### src/rtl/usb3_pkg.sv
// Shared definitions for the FX3 slave-FIFO read path: state codes (READ is also
// decoded by the DA RAM cache), socket default and counter width.
package usb3_pkg;

  localparam int CNT_W = 12;

  localparam logic [1:0] RD_SOCKET_DEF = 2'd3;

  localparam logic [3:0] ST_IDLE      = 4'd0;
  localparam logic [3:0] ST_WAIT_FLAG = 4'd1;
  localparam logic [3:0] ST_ADDR      = 4'd2;
  localparam logic [3:0] ST_OE        = 4'd3;
  localparam logic [3:0] ST_RD_LAT    = 4'd4;
  localparam logic [3:0] ST_RD_PRE    = 4'd5;
  localparam logic [3:0] ST_READ      = 4'd6;
  localparam logic [3:0] ST_END       = 4'd7;
  localparam logic [3:0] ST_GAP       = 4'd8;

  typedef enum logic [3:0] {
    RS_IDLE      = ST_IDLE,
    RS_WAIT_FLAG = ST_WAIT_FLAG,
    RS_ADDR      = ST_ADDR,
    RS_OE        = ST_OE,
    RS_RD_LAT    = ST_RD_LAT,
    RS_RD_PRE    = ST_RD_PRE,
    RS_READ      = ST_READ,
    RS_END       = ST_END,
    RS_GAP       = ST_GAP
  } rd_state_e;

  // Load value for a down-counter that must stay in a state for n cycles.
  function automatic logic [CNT_W-1:0] cnt_m1(input int n);
    return CNT_W'(n - 1);
  endfunction

endpackage

### src/rtl/usb3_burst_cnt.sv
// Load/decrement counter shared by the latency, word, gap, strobe and timeout counts.
module usb3_burst_cnt
  import usb3_pkg::*;
(
  input  logic             wrclock,
  input  logic             rst_n,
  input  logic             load,
  input  logic             dec,
  input  logic [CNT_W-1:0] load_val,
  output logic             zero
);

  logic [CNT_W-1:0] cnt_q;
  logic [CNT_W-1:0] cnt_d;

  // Load wins over decrement; the count saturates at zero.
  always_comb begin
    cnt_d = cnt_q;
    if (load) begin
      cnt_d = load_val;
    end else if (dec && (cnt_q != {CNT_W{1'b0}})) begin
      cnt_d = cnt_q - {{(CNT_W-1){1'b0}}, 1'b1};
    end else begin
      cnt_d = cnt_q;
    end
  end

  // Count register.
  always_ff @(posedge wrclock or negedge rst_n) begin
    if (!rst_n) begin
      cnt_q <= {CNT_W{1'b0}};
    end else begin
      cnt_q <= cnt_d;
    end
  end

  assign zero = (cnt_q == {CNT_W{1'b0}});

endmodule

### src/rtl/usb3_slave_fifo_rd.sv
// FX3 slave-FIFO burst read controller feeding the DA RAM cache.
// Optional WAIT_FLAG timeout is built only when USB_RD_TIMEOUT_EN is defined.
module usb3_slave_fifo_rd
  import usb3_pkg::*;
#(
  parameter int         BURST_LEN  = 256,
  parameter int         RD_LATENCY = 3,
  parameter int         GAP_CYC    = 4,
  parameter logic [1:0] RD_SOCKET  = RD_SOCKET_DEF
`ifdef USB_RD_TIMEOUT_EN
  , parameter int       TIMEOUT_CYC = 4096
`endif
) (
  input  logic        wrclock,
  input  logic        rst_n,
  input  logic        enable,
  input  logic        usb3_flaga,
  input  logic [31:0] usb3_dq,
  output logic        usb3_slcs_n,
  output logic        usb3_sloe_n,
  output logic        usb3_slrd_n,
  output logic [1:0]  usb3_fifoaddr,
  output logic [31:0] data,
  output logic        data_valid,
  output logic [3:0]  usb_rd_state,
  output logic        burst_done,
  output logic        rd_timeout
);

  rd_state_e        state_q, state_d;
  logic             ph_load, ph_zero;
  logic [CNT_W-1:0] ph_val;
  logic             st_load, st_zero;
  logic             strb_on_q, strb_on_d;
  logic             tmo_hit, tmo_fire;
  logic             in_cs_s, in_oe_s;

  logic        slcs_n_q, slcs_n_d, sloe_n_q, sloe_n_d, slrd_n_q, slrd_n_d;
  logic [1:0]  fifoaddr_q, fifoaddr_d;
  logic [31:0] data_q, data_d;
  logic        data_valid_q, data_valid_d, burst_done_q, burst_done_d;
  logic        rd_timeout_q, rd_timeout_d;

  // Phase counter: RD_LAT length, word count in READ, idle cycles in GAP.
  usb3_burst_cnt u_phase (
    .wrclock (wrclock),
    .rst_n   (rst_n),
    .load    (ph_load),
    .dec     (1'b1),
    .load_val(ph_val),
    .zero    (ph_zero)
  );

  // Strobe counter runs independently so SLRD spans exactly one burst even
  // when the read latency overlaps the word phase.
  assign st_load = (state_q == RS_OE) && (state_d == RS_RD_LAT);

  usb3_burst_cnt u_strobe (
    .wrclock (wrclock),
    .rst_n   (rst_n),
    .load    (st_load),
    .dec     (strb_on_q),
    .load_val(cnt_m1(BURST_LEN)),
    .zero    (st_zero)
  );

`ifdef USB_RD_TIMEOUT_EN
  logic tmo_zero;

  usb3_burst_cnt u_timeout (
    .wrclock (wrclock),
    .rst_n   (rst_n),
    .load    ((state_d == RS_WAIT_FLAG) && (state_q != RS_WAIT_FLAG)),
    .dec     (state_q == RS_WAIT_FLAG),
    .load_val(cnt_m1(TIMEOUT_CYC)),
    .zero    (tmo_zero)
  );

  assign tmo_hit = tmo_zero;
`else
  assign tmo_hit = 1'b0;
`endif

  // Next state; enable=0 in WAIT_FLAG takes priority over a ready flag.
  always_comb begin
    state_d  = state_q;
    tmo_fire = 1'b0;
    case (state_q)
      RS_IDLE: begin
        if (enable) state_d = RS_WAIT_FLAG;
        else        state_d = RS_IDLE;
      end
      RS_WAIT_FLAG: begin
        if (!enable) begin
          state_d = RS_IDLE;
        end else if (usb3_flaga) begin
          state_d = RS_ADDR;
        end else if (tmo_hit) begin
          state_d  = RS_IDLE;
          tmo_fire = 1'b1;
        end else begin
          state_d = RS_WAIT_FLAG;
        end
      end
      RS_ADDR:   state_d = RS_OE;
      RS_OE:     state_d = RS_RD_LAT;
      RS_RD_LAT: begin
        if (ph_zero) state_d = RS_RD_PRE;
        else         state_d = RS_RD_LAT;
      end
      RS_RD_PRE: state_d = RS_READ;
      RS_READ: begin
        if (ph_zero) state_d = RS_END;
        else         state_d = RS_READ;
      end
      RS_END:    state_d = RS_GAP;
      RS_GAP: begin
        if (ph_zero) state_d = RS_WAIT_FLAG;
        else         state_d = RS_GAP;
      end
      default:   state_d = RS_IDLE;
    endcase
  end

  // Phase counter is reloaded on entry to each timed state.
  always_comb begin
    ph_load = 1'b0;
    ph_val  = {CNT_W{1'b0}};
    if (state_d != state_q) begin
      case (state_d)
        RS_RD_LAT: begin ph_load = 1'b1; ph_val = cnt_m1(RD_LATENCY - 1); end
        RS_READ:   begin ph_load = 1'b1; ph_val = cnt_m1(BURST_LEN);      end
        RS_GAP:    begin ph_load = 1'b1; ph_val = cnt_m1(GAP_CYC);        end
        default:   begin ph_load = 1'b0; ph_val = {CNT_W{1'b0}};          end
      endcase
    end else begin
      ph_load = 1'b0;
      ph_val  = {CNT_W{1'b0}};
    end
  end

  // Strobe window opens on entry to RD_LAT and closes after BURST_LEN cycles.
  always_comb begin
    strb_on_d = strb_on_q;
    if (st_load) begin
      strb_on_d = 1'b1;
    end else if (strb_on_q && st_zero) begin
      strb_on_d = 1'b0;
    end else begin
      strb_on_d = strb_on_q;
    end
  end

  // Outputs decoded from the next state so they are valid in the state's own cycle.
  always_comb begin
    in_cs_s      = (state_d >= RS_ADDR) && (state_d <= RS_READ);
    in_oe_s      = (state_d >= RS_OE) && (state_d <= RS_READ);
    slcs_n_d     = !in_cs_s;
    sloe_n_d     = !in_oe_s;
    slrd_n_d     = !strb_on_d;
    fifoaddr_d   = in_cs_s ? RD_SOCKET : 2'd0;
    data_d       = usb3_dq;
    data_valid_d = (state_d == RS_READ);
    burst_done_d = (state_d == RS_END);
    rd_timeout_d = tmo_fire;
  end

  // FSM and registered outputs.
  always_ff @(posedge wrclock or negedge rst_n) begin
    if (!rst_n) begin
      state_q      <= RS_IDLE;
      strb_on_q    <= 1'b0;
      slcs_n_q     <= 1'b1;
      sloe_n_q     <= 1'b1;
      slrd_n_q     <= 1'b1;
      fifoaddr_q   <= 2'd0;
      data_q       <= 32'd0;
      data_valid_q <= 1'b0;
      burst_done_q <= 1'b0;
      rd_timeout_q <= 1'b0;
    end else begin
      state_q      <= state_d;
      strb_on_q    <= strb_on_d;
      slcs_n_q     <= slcs_n_d;
      sloe_n_q     <= sloe_n_d;
      slrd_n_q     <= slrd_n_d;
      fifoaddr_q   <= fifoaddr_d;
      data_q       <= data_d;
      data_valid_q <= data_valid_d;
      burst_done_q <= burst_done_d;
      rd_timeout_q <= rd_timeout_d;
    end
  end

  assign usb3_slcs_n   = slcs_n_q;
  assign usb3_sloe_n   = sloe_n_q;
  assign usb3_slrd_n   = slrd_n_q;
  assign usb3_fifoaddr = fifoaddr_q;
  assign data          = data_q;
  assign data_valid    = data_valid_q;
  assign usb_rd_state  = state_q;
  assign burst_done    = burst_done_q;
  assign rd_timeout    = rd_timeout_q;

endmodule
### config.mk
export PLATFORM = ihp-sg13g2
export DESIGN_NAME = usb3_slave_fifo_rd
export DESIGN_NICKNAME = d
export VERILOG_FILES = /design/src/rtl/usb3_pkg.sv /design/src/rtl/usb3_burst_cnt.sv /design/src/rtl/usb3_slave_fifo_rd.sv
export SDC_FILE = /design/constraint.sdc
export NUM_CORES = 1
export LEC_CHECK = 0
export BUFFER_PORTS_ARGS = -buffer_cell sg13g2_buf_2
export CORE_ASPECT_RATIO = 2
export CORE_UTILIZATION = 30
export DETAILED_ROUTE_END_ITERATION = 10
export PLACE_DENSITY = 0.54
export SETUP_SLACK_MARGIN = 0.15
export SKIP_CTS_REPAIR_TIMING = 1
export SLEW_MARGIN = 20
export SYNTH_ARGS = -nofsm -noshare
export SYNTH_HDL_FRONTEND = slang
export SYNTH_HIERARCHICAL = 1
export SYNTH_SLANG_ARGS = --single-unit
### constraint.sdc
create_clock -name wrclock -period 1.2 [get_ports wrclock]
set_clock_uncertainty 0.1 [all_clocks]
set_input_delay 0.24 -clock wrclock [delete_from_list [all_inputs] [get_ports wrclock]]
set_output_delay 0.24 -clock wrclock [all_outputs]
set_load 0.005 [all_outputs]
### Yosys cells after proc, flatten, opt, wreduce, memory -nomap -nowiden

Cells that the tools add are included.

* flip-flop bits (word level): 68
* bits of input ports: 36
* output and inout bits: 44
* word-level logic and storage cells: 63

* $add $sub $neg: 2
* magnitude comparators: 3
* equal/unequal tests: 13
* mux-type cells: 18
* reduce and logical (&&, ||, !) cells: 16

Operators with widths (number)
* $mux 12: 5
* $pmux 4 s9: 1
* $eq 4x3->1 const B: 7
* $logic_not 12->1: 2
* $pmux 8 s3: 1
* $reduce_bool 12->1: 2
* $sub 12x1->12 const B: 2
* $eq 4x2->1 const B: 2
* $eq 4x4->1 const B: 2
* $ge 4x2->1 const B: 2
* $mux 1: 7
* $mux 2: 3
* $logic_and 1x1->1: 5
* $eq 4x1->1 const B: 1
* $le 4x3->1 const B: 1
* $logic_not 4->1: 1
* $mux 4: 1
* $ne 4x4->1: 1
* $reduce_bool 2->1: 2
* $logic_not 1->1: 3
* $reduce_or 3->1: 1

### Depth between registers and ports, before layout

Gate-level depths: netlist of the first run.

* depth in word-level cells: 8
* depth in mapped cells: 7
* gate-level depth less buffers: 6

### Cells and area by module

The synthesis of the first run kept the hierarchy.

Modules (own cells, without submodules)
* usb3_burst_cnt: instances 2, cells an instance 92, area an instance 1287.9 µm², seq. area each 587.9 µm²
* usb3_slave_fifo_rd: instances 1, cells an instance 89, area an instance 2521.9 µm², seq. area each 2106.5 µm²

### Worst setup path after synthesis of the first run

No wires, ideal clock.

* kind: reg-to-reg
* from: reg state_q[2] (netlist: usb_rd_state[2])
* to: reg u_phase.cnt_q[10]
* library setup time: 0.138 ns
* arrival: 0.929 ns
* data required time: 0.962 ns
* slack: 0.033 ns
* stages on the path, launching flop included: 7
* buffers on the path: 2
* clock period less this slack: 1.167 ns
* cells stage by stage: dfrbpq_1 > nor2_2 > nor3_1 > buf_1 > buf_1 > nor2_1 > a221oi_1

* longest elaborated chain between the ends: 7
* elaborated cells between the ends (all ways): 19
* those cells by class: eq/ne: 12; mux: 4; reduce/logical: 3

Ends and longest elaborated chain
* start: declaration: line usb3_slave_fifo_rd.sv:30 `rd_state_e state_q, state_d;`
* start signal: assignment: line usb3_slave_fifo_rd.sv:182 `state_q <= state_d;`
* $eq 4x4->1 (tied with other cells): line usb3_slave_fifo_rd.sv:88 `case (state_q)`
* $pmux 4 s9: line usb3_slave_fifo_rd.sv:88
* $eq 4x3->1 / $eq 4x4->1 (equally long branches): line usb3_slave_fifo_rd.sv:130 `case (state_d)`
* $reduce_or 3->1 (no source line)
* $mux 1: line usb3_slave_fifo_rd.sv:130
* $mux 1 *: line usb3_slave_fifo_rd.sv:129 `if (state_d != state_q) begin`
* via ph_load: line usb3_slave_fifo_rd.sv:31 `logic ph_load, ph_zero;`
* $mux 12 / $reduce_bool 2->1 (equally long branches)
* end signal: assignment: line usb3_burst_cnt.sv:31 `cnt_q <= {CNT_W{1'b0}};`
* end signal: assignment: line usb3_burst_cnt.sv:33 `cnt_q <= cnt_d;`
* end: declaration: line usb3_burst_cnt.sv:13 `logic [CNT_W-1:0] cnt_q;`

Mark *: on every way through the listed nets, which the timed path passes. The rest lies on a longest branch.
A chain may end at the register's enable or synchronous reset.

### Worst setup path after layout of the first run

* from: reg u_phase.cnt_q[5]
* to: reg state_q[0] (netlist: usb_rd_state[0])

* longest elaborated chain between the ends: 3
* elaborated cells between the ends (all ways): 5
* those cells by class: mux: 4; reduce/logical: 1

Ends and longest elaborated chain
* $logic_not 12->1 *: line usb3_burst_cnt.sv:37 `assign zero = (cnt_q == {CNT_W{1'b0}});`
* via ph_zero: line usb3_slave_fifo_rd.sv:31
* $mux 4 / $mux 1 (equally long branches): line usb3_slave_fifo_rd.sv:118, usb3_slave_fifo_rd.sv:108, usb3_slave_fifo_rd.sv:113
* $pmux 4 s9 *: line usb3_slave_fifo_rd.sv:88
* via state_d[0]: line usb3_slave_fifo_rd.sv:30

Marked as above.

==> flow_metrics.tcl, run 1 <==
set metrics [dict create \
    crit_required_ps 1260 \
    ir_drop_mv 11.8 \
    yosysTopAreaCellShare_pct 64.4 \
    ys_seq_elements 67 \
    finalNonFillerCells 484 \
    startpoint_type "flip-flop" \
    timing.rr.end "usb_rd_state[0]" \
    hold_viol_final 0 \
    synthTopCellsByArea "dfrbpq_1 64%, a22oi_1 3.8%, nand3_1 3.6%" \
    antenna_found_initial 0 \
    path_class "flip-flop to flip-flop" \
    die_area_mm2 0.0279 \
    final_antenna_net_count 0 \
    ys.flop_type "dfrbpq_1" \
    grt_pass1_vias 2363 \
    cp_max_fo 4 \
    drt_iter0_drc 103 \
    clk_latency_ps 290 \
    post_drt_wl_per_cell_um 22.7 \
    maxCapViolCount 0 \
    wl_metal2_um 6920 \
    grtUsageTotal_pct 5.39 \
    final_area_mm2 0.00792 \
    min_path_cells 3 \
    tightestPinTransition_ps 250 \
    numCtsBuffers 17 \
    critical_path_arrival_ps 1170 \
    synth.distinct_cells 28 \
    grt_pass1_wl_um 16000 \
    clockBufferDepth 2 \
    netlist_instances 273 \
    avgSynthCellArea_um2 18.7 \
    grt_overflow 0 \
    die_x_um 127 \
    dp.cells 411 \
    placed_area_mm2 0.00628 \
    grt_max_degree 17 \
    timing.rr.start "u_phase/cnt_q[5]" \
    fmax_ghz 0.899 \
    ys_seq_area_share_pct 64.4 \
    violations "max-fanout violations" \
    ios 80 \
    ys_warn_count 5 \
    final-setup-viol-count 0 \
    crit_path_end_kind "flip-flop" \
    via_per_inst 5.13 \
    gp_congestion 0.478 \
    rrSetupSlack_ps 90 \
    hold-path-endpoint "usb_rd_state[0]" \
    drive_gt1_share_pct 32.9 \
    tapcell.inserted 0 \
    cp_cell_sequence "nor4_2 > nand4_1 > buf_2 > inv_4 > nand3_1 > a22oi_1" \
    clkTransAtPathRegs_ps 30 \
    p_leak_nw 610 \
    area_delta_synth_final_pct 55.3 \
    numPortBuffers 78 \
    vias 2482 \
    crit_family "simple AND/OR/NAND/NOR gates" \
    hpwl_um 8250 \
    synth_commonest_cells "67 x dfrbpq_1, 29 x inv_1, 20 x nand3_1" \
    num_rows 48 \
    cpMaxStageDelayCell "dfrbpq_1" \
    path_buf_inv 2 \
    metal3WireLength_um 3980 \
    cts.sinks 67 \
    drc 0 \
    reg2reg_depth 6 \
    grt_setup_unrepaired "true" \
    period_needed_ps 1110 \
    h-tree-depth 4 \
    wirelength_um 11000 \
    synth_top_area_cell "dfrbpq_1" \
    drv_fanout 1 \
    yosysMostFrequentCell "dfrbpq_1" \
    slew_violations 0 \
    syn_area_mm2 0.00510 \
    slew_headroom_pct 90.0 \
    hold_class "primary input to flip-flop" \
    status "finished, violations left" \
    hp-start "enable" \
    clockRootBuffer "buf_8" \
    slowest_delay_ps 210 \
    p_per_area_mw_per_mm2 885 \
    initial_core_util_pct 30.7 \
    die_h_um 219 \
    antenna_cells 0 \
    layout_worst_path_cycle_share_pct 92.7 \
    layout.nets 509 \
    dr_wl_metal4_um 92 \
    cts_tree "done" \
    drt-pass1-iter-count 4 \
    core_area_mm2 0.0166 \
]
## power by group
| group | internal, mW | switching (mW) |
|---|---|---|
| Clock | 2.02 | 0.808 |
| Sequential | 3.33 | 0.158 |
| Combinational | 0.396 | 0.289 |
## cells in the final DEF, fill, tap and decap left out, types with 2 or more instances in the layout
cell,synthesis,layout
o21ai_1,10,10
a21oi_1,12,11
dlygate4sd3_1,0,32
dfrbpq_1,67,55
or2_1,4,4
nor4_2,0,2
or3_1,2,2
a22oi_1,18,18
nor3_1,10,5
nand2b_2,2,3
inv_1,29,40
a221oi_1,2,2
buf_16,0,17
tielo,1,9
nor2_1,16,13
nand4_1,8,8
nand2b_1,17,16
nor2_2,2,5
buf_1,10,36
nand2_1,19,14
nor2b_1,7,6
buf_8,1,3
nand2_2,0,5
nand3_1,20,20
nand3b_1,2,2
and3_2,0,2
dfrbpq_2,0,12
buf_2,0,92
nor4_1,4,2
nor3_2,2,7
tiehi,1,16
and2_1,3,3
buf_4,0,6
## stage by stage
step	worst slack (ps)	utilization [%]	TNS [ps]	hold slack [ps]	total power, mW
floorplan	138	-	0	172	3.80
global placement	-27.0	37.7	-27.0	228	4.04
detailed placement	-10.5	37.7	-10.5	221	4.05
CTS	-38.5	42.7	-53.5	-93.0	6.92
global route	10.3	47.6	0	43.7	7.27
finish	87.7	47.6	0	63.1	7.01
## area by class of cell
cell class / instances / area, µm²
clock buffers: 17 / 749
multi-input cells: 164 / 1650
fillers: 965 / 8720
repair buffers: 169 / 1800
clock inverters: 13 / 70.8
inverters: 29 / 165
flip-flops and latches: 67 / 3300
tie cells: 25 / 181
## flip-flops by register name, summed over array words and instances (netlist names), 4 cells and up
signal          flops
u_phase/cnt_q      12
u_strobe/cnt_q     12
usb_rd_state        4
data               32
## worst register-to-register path: stages, from the launching register on
cell      delay [ps]
dfrbpq_1         210
nor4_2           170
nand4_1          140
buf_2            120
inv_4             40
nand3_1           90
a22oi_1          100
## routing by layer
metal / vias up / GRT usage, % / share of wire, %
Metal4: 0 / 0 / 0.84
Metal3: 27 / 6.93 / 36
Metal2: 1091 / 15.5 / 63
Metal5: - / 0 / 0
Metal1: 1364 / - / -
## cell families after synthesis
| kind of cell | share of synthesized area [%] |
|---|---|
| simple gates | 21.7 |
| flops | 64.4 |
| compound gates | 8.32 |
| buf+inv | 4.98 |
| other cells | 0.285 |
| xor+xnor | 0.285 |
## worst max path at each step
| stage | start | end | slack (ps) | cells past startpoint |
|---|---|---|---|---|
| 2_1_floorplan | usb_rd_state[1] | u_phase/cnt_q[10] | 140 | 6 |
| 3_3_place_gp | usb_rd_state[0] | u_phase/cnt_q[7] | -30 | 7 |
| 3_5_place_dp | usb_rd_state[0] | u_phase/cnt_q[7] | -10 | 7 |
| 4_1_cts | usb_rd_state[0] | u_phase/cnt_q[7] | -40 | 7 |
| 5_1_grt | u_phase/cnt_q[5] | u_phase/cnt_q[2] | 10 | 6 |
| 6_report | u_phase/cnt_q[5] | usb_rd_state[0] | 90 | 6 |
(Power assumes the default switching activity.)
==> run 2, diff against run 1 <==
Settings changed: PLACE_DENSITY 0.54 to 0.52.
Clock period 1.2 ns to 1.26 ns, I/O delays scaled along.
==> run 2 against run 1 <==
  * The flow still finishes with violations (max-fanout violations)
  * Flip-flop and latch count did not move
  * Clock power is 4% lower
  * Via count is 2.3% higher
  * Critical endpoint is now u_strobe/cnt_q[10]
==> flow_metrics.tcl, run 2 (synthesis results as in run 1) <==
set metrics [dict create \
    status "finished, violations left" \
    violations "max-fanout violations" \
    antenna_found_initial 0 \
    layout_worst_path_cycle_share_pct 88.7 \
    tapcell.inserted 0 \
    drt-pass1-iter-count 4 \
    ios 80 \
    drive_gt1_share_pct 30.5 \
    p_per_area_mw_per_mm2 852 \
    p_sw_mw 1.22 \
    period_needed_ps 1120 \
    seqPwrFrac_pct 49.0 \
    maxCapViolCount 0 \
    final-setup-viol-count 0 \
    hold_viol_final 0 \
    cp_max_fo 5 \
    drt_iter0_drc 99 \
    clkPwrFrac_pct 40.5 \
    fill_cells 956 \
    multi_input_area_mm2 0.00161 \
    area_delta_synth_final_pct 54.6 \
    layout_common_cells "94 x buf_2, 60 x dfrbpq_1, 41 x inv_1, 33 x buf_1, 32 x dlygate4sd3_1" \
    drv_fanout 1 \
    p_leak_nw 613 \
    wirelength_um 11100 \
    hold_class "primary input to flip-flop" \
    dr_wl_metal4_um 123 \
    antenna_cells 0 \
    placed_area_mm2 0.00631 \
    comb_power_share_pct 10.5 \
    register_area_mm2 0.00329 \
    die_h_um 219 \
    finalNonFillerCells 486 \
    grtUsageTotal_pct 5.36 \
    final_antenna_net_count 0 \
    fmax_ghz 0.895 \
    clkTransAtPathRegs_ps 30 \
    finalSetupTns_ps 0 \
    slew_violations 0 \
    cts_tree "done" \
    core_area_mm2 0.0166 \
    post_drt_wl_per_cell_um 22.8 \
    die_x_um 127 \
    initial_core_util_pct 30.7 \
    die_area_mm2 0.0279 \
    power_report.internal_total_mw 5.49 \
    clockBufferDepth 2 \
    vias 2539 \
    grt_setup_unrepaired "true" \
    largest_reg_flops 32 \
    layout_commonest_cell "buf_2" \
    grt_pass1_vias 2350 \
    grt_max_degree 17 \
    crit_path_end_kind "flip-flop" \
    dp.cells 411 \
    drc 0 \
    switching_share_pct 18.2 \
    cts.sinks 67 \
    metal3WireLength_um 4140 \
    clockRootBuffer "buf_8" \
    numPortBuffers 78 \
    h-tree-depth 4 \
    startpoint_type "flip-flop" \
    grt_overflow 0 \
    wl_metal2_um 6800 \
    critical_path_arrival_ps 1180 \
    slew_headroom_pct 92.8 \
    hpwl_um 8210 \
    tightestPinTransition_ps 180 \
    ir_drop_mv 7.65 \
    grt_pass1_wl_um 15900 \
    numCtsBuffers 17 \
    via_per_inst 5.22 \
    clk_latency_ps 300 \
    path_class "flip-flop to flip-flop" \
    crit_required_ps 1320 \
    layout.nets 511 \
    num_rows 48 \
    gp_congestion 0.496 \
    final_area_mm2 0.00788 \
]
==> run 2: cell types whose count changed in the layout (fill, tap and decap cells not counted), moves of 3 or more <==
cell | previous run | this run
nand2_2 | 5 | 2
buf_4 | 6 | 9
dfrbpq_2 | 12 | 7
dfrbpq_1 | 55 | 60
buf_1 | 36 | 33
nand2_1 | 14 | 17
==> run 2: power by group through the flow <==
| stage | Clock (mW) | Combinational (mW) | Sequential [mW] |
|---|---|---|---|
| after global placement | 0 | 0.564 | 3.29 |
| final | 2.72 | 0.705 | 3.29 |
| after detailed placement | 0 | 0.577 | 3.29 |
| after CTS | 2.77 | 0.580 | 3.27 |
| after global routing | 2.87 | 0.779 | 3.31 |
| after floorplan | 0 | 0.330 | 3.28 |
==> run 2: critical path, stage by stage, from the launching register on <==
cell,delay [ps]
dfrbpq_1,210
nor3_2,110
buf_1,120
nand3_1,90
buf_4,110
or3_1,140
a221oi_1,110
==> run 2: final timing paths <==
check,from,to,slack [ps],cells after the start
max,u_strobe/cnt_q[1],u_strobe/cnt_q[10],140,6
min,enable,usb_rd_state[0],80,3
max reg2reg,u_strobe/cnt_q[1],u_strobe/cnt_q[10],140,6
min reg2reg,usb_rd_state[0],usb_rd_state[0],210,1
max in group asynchronous,rst_n,usb_rd_state[3],640,3
min in group asynchronous,rst_n,data[30],100,1
==> run 2: area by class of cell <==
cell class	count	share of cell area, %
tie	25	2.30
multi-input combinational	164	20.4
clock buffer	17	9.51
inverter	29	2.07
sequential	67	41.8
clock inverter	13	0.898
timing repair buffer	171	23.0
==> run 2: per-layer routing <==
layer | share of wire (%) | GRT usage (%)
Metal5 | 0 | 0
Metal3 | 37 | 7.29
Metal2 | 61 | 15.0
Metal4 | 1.1 | 0
==> run 2: per-stage QoR <==
stage          setup WS (ps)  total power [mW]  utilization [%]  hold WS, ps
3_3_place_gp            93.8              3.85             37.8          211
4_1_cts                -2.81              6.62             42.8        -88.0
2_1_floorplan            137              3.61                -          184
5_1_grt                 88.3              6.96             47.4         74.6
6_report                 143              6.71             47.4         77.2
3_5_place_dp            4.38              3.87             37.9          217
==> run 3, diff against run 2 <==
Settings changed: ABC_AREA set to 1, PLACE_DENSITY 0.52 to 0.51.
==> run 3 against run 2 <==
  * The run ends with max-fanout violations, negative setup slack unresolved
  * Final cell count is 26% higher
  * Flip-flop and latch count stayed put
  * Via count rose by 17%
  * Maximum frequency decreased by 45%
  * Clock-buffer cell count unchanged
  * Setup slack lost 930 ps
  * Core utilization is 1.4 points higher
  * Design area increased by 13%
  * Sequential share of layout area shrank 4.8 points
  * Die area rose by 8.3%
  * Sequential power up 16%
  * Largest power group unchanged
==> flow_metrics.tcl, run 3 <==
set metrics [dict create \
    status "finished, violations left" \
    violations "max-fanout violations, negative setup slack" \
    grtUsageTotal_pct 5.92 \
    timing.hold.ws_ps 138 \
    muxShareOfSynthArea_pct 0 \
    initial_core_util_pct 31.0 \
    finalPower_mw 9.59 \
    synthTopCellsByArea "dfrbpq_1 58%, nand2_1 10%, nand3_1 6.3%" \
    synthXorXnorAreaFrac_pct 1.54 \
    layout.nets 637 \
    grt_pass1_vias 2779 \
    tightestPinTransition_ps 258 \
    timing.rr.start "u_phase/cnt_q[1]" \
    drv_fanout 1 \
    grt_overflow 0 \
    die_area_mm2 0.0302 \
    crit_required_ps 1330 \
    numPortBuffers 78 \
    finalSetupTns_ps -13130 \
    preCtsSetupSlack_ps -893 \
    ys.flop_type "dfrbpq_1" \
    cp_max_fo 8 \
    ys_seq_elements 67 \
    grt_pass1_wl_um 19100 \
    final_area_mm2 0.00890 \
    rrSetupSlack_ps -780 \
    area_delta_synth_final_pct 57.6 \
    numCtsBuffers 17 \
    synth.distinct_cells 25 \
    ys_seq_area_share_pct 58.1 \
    yosysTopAreaCellShare_pct 58.1 \
    synth_top_area_cell "dfrbpq_1" \
    largest_reg_flops 32 \
    post_drt_wl_per_cell_um 21.0 \
    ys_warn_count 5 \
    dp.cells 537 \
    fill_cells 1071 \
    synth-simple-area-share_pct 26.3 \
    slew_headroom_pct 89.7 \
    placed_area_mm2 0.00731 \
    drt_iter0_drc 150 \
    die_h_um 229 \
    layout_worst_path_cycle_share_pct 162 \
    h-tree-depth 4 \
    reg2reg_depth 20 \
    cts_tree "done" \
    gp_congestion 0.522 \
    final_antenna_net_count 0 \
    drive_gt1_share_pct 30.1 \
    hpwl_um 9790 \
    core_area_mm2 0.0182 \
    clkTransAtPathRegs_ps 30 \
    tapcell.inserted 0 \
    grt_max_degree 17 \
    wirelength_um 12800 \
    layout_common_cells "87 x buf_2, 87 x buf_1, 60 x nand2_1, 60 x dfrbpq_1, 54 x inv_1" \
    fmax_ghz 0.489 \
    drt-pass1-iter-count 4 \
    cts.sinks 67 \
    via_per_inst 4.87 \
    maxCapViolCount 0 \
    synth_commonest_cells "81 x nand2_1, 67 x dfrbpq_1, 48 x inv_1" \
    timing.rr.end "u_phase/cnt_q[2]" \
    period_needed_ps 2040 \
    final_critical_path_setup_slack_ps -784 \
    crit_path_end_kind "flip-flop" \
    avgSynthCellArea_um2 15.9 \
    startpoint_type "flip-flop" \
    path_class "flip-flop to flip-flop" \
    yosysMostFrequentCell "nand2_1" \
    critical_path_arrival_ps 2120 \
    p_per_area_mw_per_mm2 1080 \
    slew_violations 0 \
    finalNonFillerCells 612 \
    p_leak_nw 652 \
    ios 80 \
    netlist_instances 354 \
    clockRootBuffer "buf_8" \
    hold_viol_final 0 \
    clk_latency_ps 290 \
    final-setup-viol-count 33 \
    num_rows 50 \
    hold_class "primary input to asynchronous set/reset pin" \
    grt_setup_unrepaired "true" \
    antenna_found_initial 0 \
    synth_comb_area_leader "simple AND/OR/NAND/NOR gates" \
    clockBufferDepth 2 \
    syn_area_mm2 0.00564 \
    vias 2981 \
    ir_drop_mv 14.6 \
    antenna_cells 0 \
    fin_util_pct 48.8 \
    synth-compound-area-share_pct 6.53 \
    die_x_um 132 \
    drc 0 \
]
==> run 3: cell count changes in the layout (fill, tap and decap cells not counted), moves of 15 or more <==
cell / change
a22oi_1: -18
nand2_2: +27
buf_1: +54
nand2_1: +43
nand3_1: +19
nand2b_1: -15
o21ai_1: +21
==> run 3: cell type report <==
type                       instances  area, µm²  area share [%]
multi-input combinational        223       2050            23.0
timing repair buffer             223       2300            25.8
sequential                        67       3290            37.0
clock inverter                    13       70.8           0.795
clock buffer                      17        749            8.42
inverter                          50        296            3.32
tie                               19        138            1.55
==> run 3: cell families after synthesis <==
family,count (synthesis)
other,2
flip-flops,67
XOR/XNOR,6
AND/OR/NAND/NOR,177
buffers and inverters,62
AO/OA/AOI/OAI,40
==> run 3: per-layer routing <==
metal	vias to the layer above	wire (µm)	GRT usage [%]
Metal5	-	0	0
Metal4	0	205	0
Metal3	40	4330	7.01
Metal2	1273	8290	18.2
Metal1	1668	-	-
==> run 3: worst max-delay path, stage by stage (launching register included) <==
cell      delay, ps
dfrbpq_2        180
nor2_2           60
nand4_1         150
nor2_2           90
nand3_1         120
nor3_2          100
nand3_1         130
inv_2            60
nand2_1         100
nor2_2           80
nor2_2           60
nand2_2          50
nand2_2          40
nor2b_2          90
nor2_2          110
buf_4           140
buf_1            80
nand2_1          50
o21ai_1          50
nand2_1          70
nand2_1          30
==> run 3: power by group <==
| part | internal [mW] | total (mW) | switching [mW] |
|---|---|---|---|
| Combinational | 1.47 | 3.02 | 1.54 |
| Sequential | 3.61 | 3.83 | 0.216 |
| Clock | 1.93 | 2.74 | 0.817 |
| Total | 7.01 | 9.59 | 2.58 |
==> run 3: how the worst max path moves through the flow <==
| stage | startpoint | end | slack (ps) | cells after the start |
|---|---|---|---|---|
| finish | u_phase/cnt_q[1] | u_phase/cnt_q[2] | -780 | 20 |
| global route | u_phase/cnt_q[2] | u_phase/cnt_q[1] | -930 | 20 |
| CTS | u_phase/cnt_q[3] | u_phase/cnt_q[1] | -910 | 21 |
| detailed placement | u_phase/cnt_q[1] | u_phase/cnt_q[5] | -890 | 21 |
| global placement | u_phase/cnt_q[1] | u_phase/cnt_q[1] | -870 | 21 |
| floorplan | u_phase/cnt_q[1] | u_phase/cnt_q[8] | -800 | 20 |
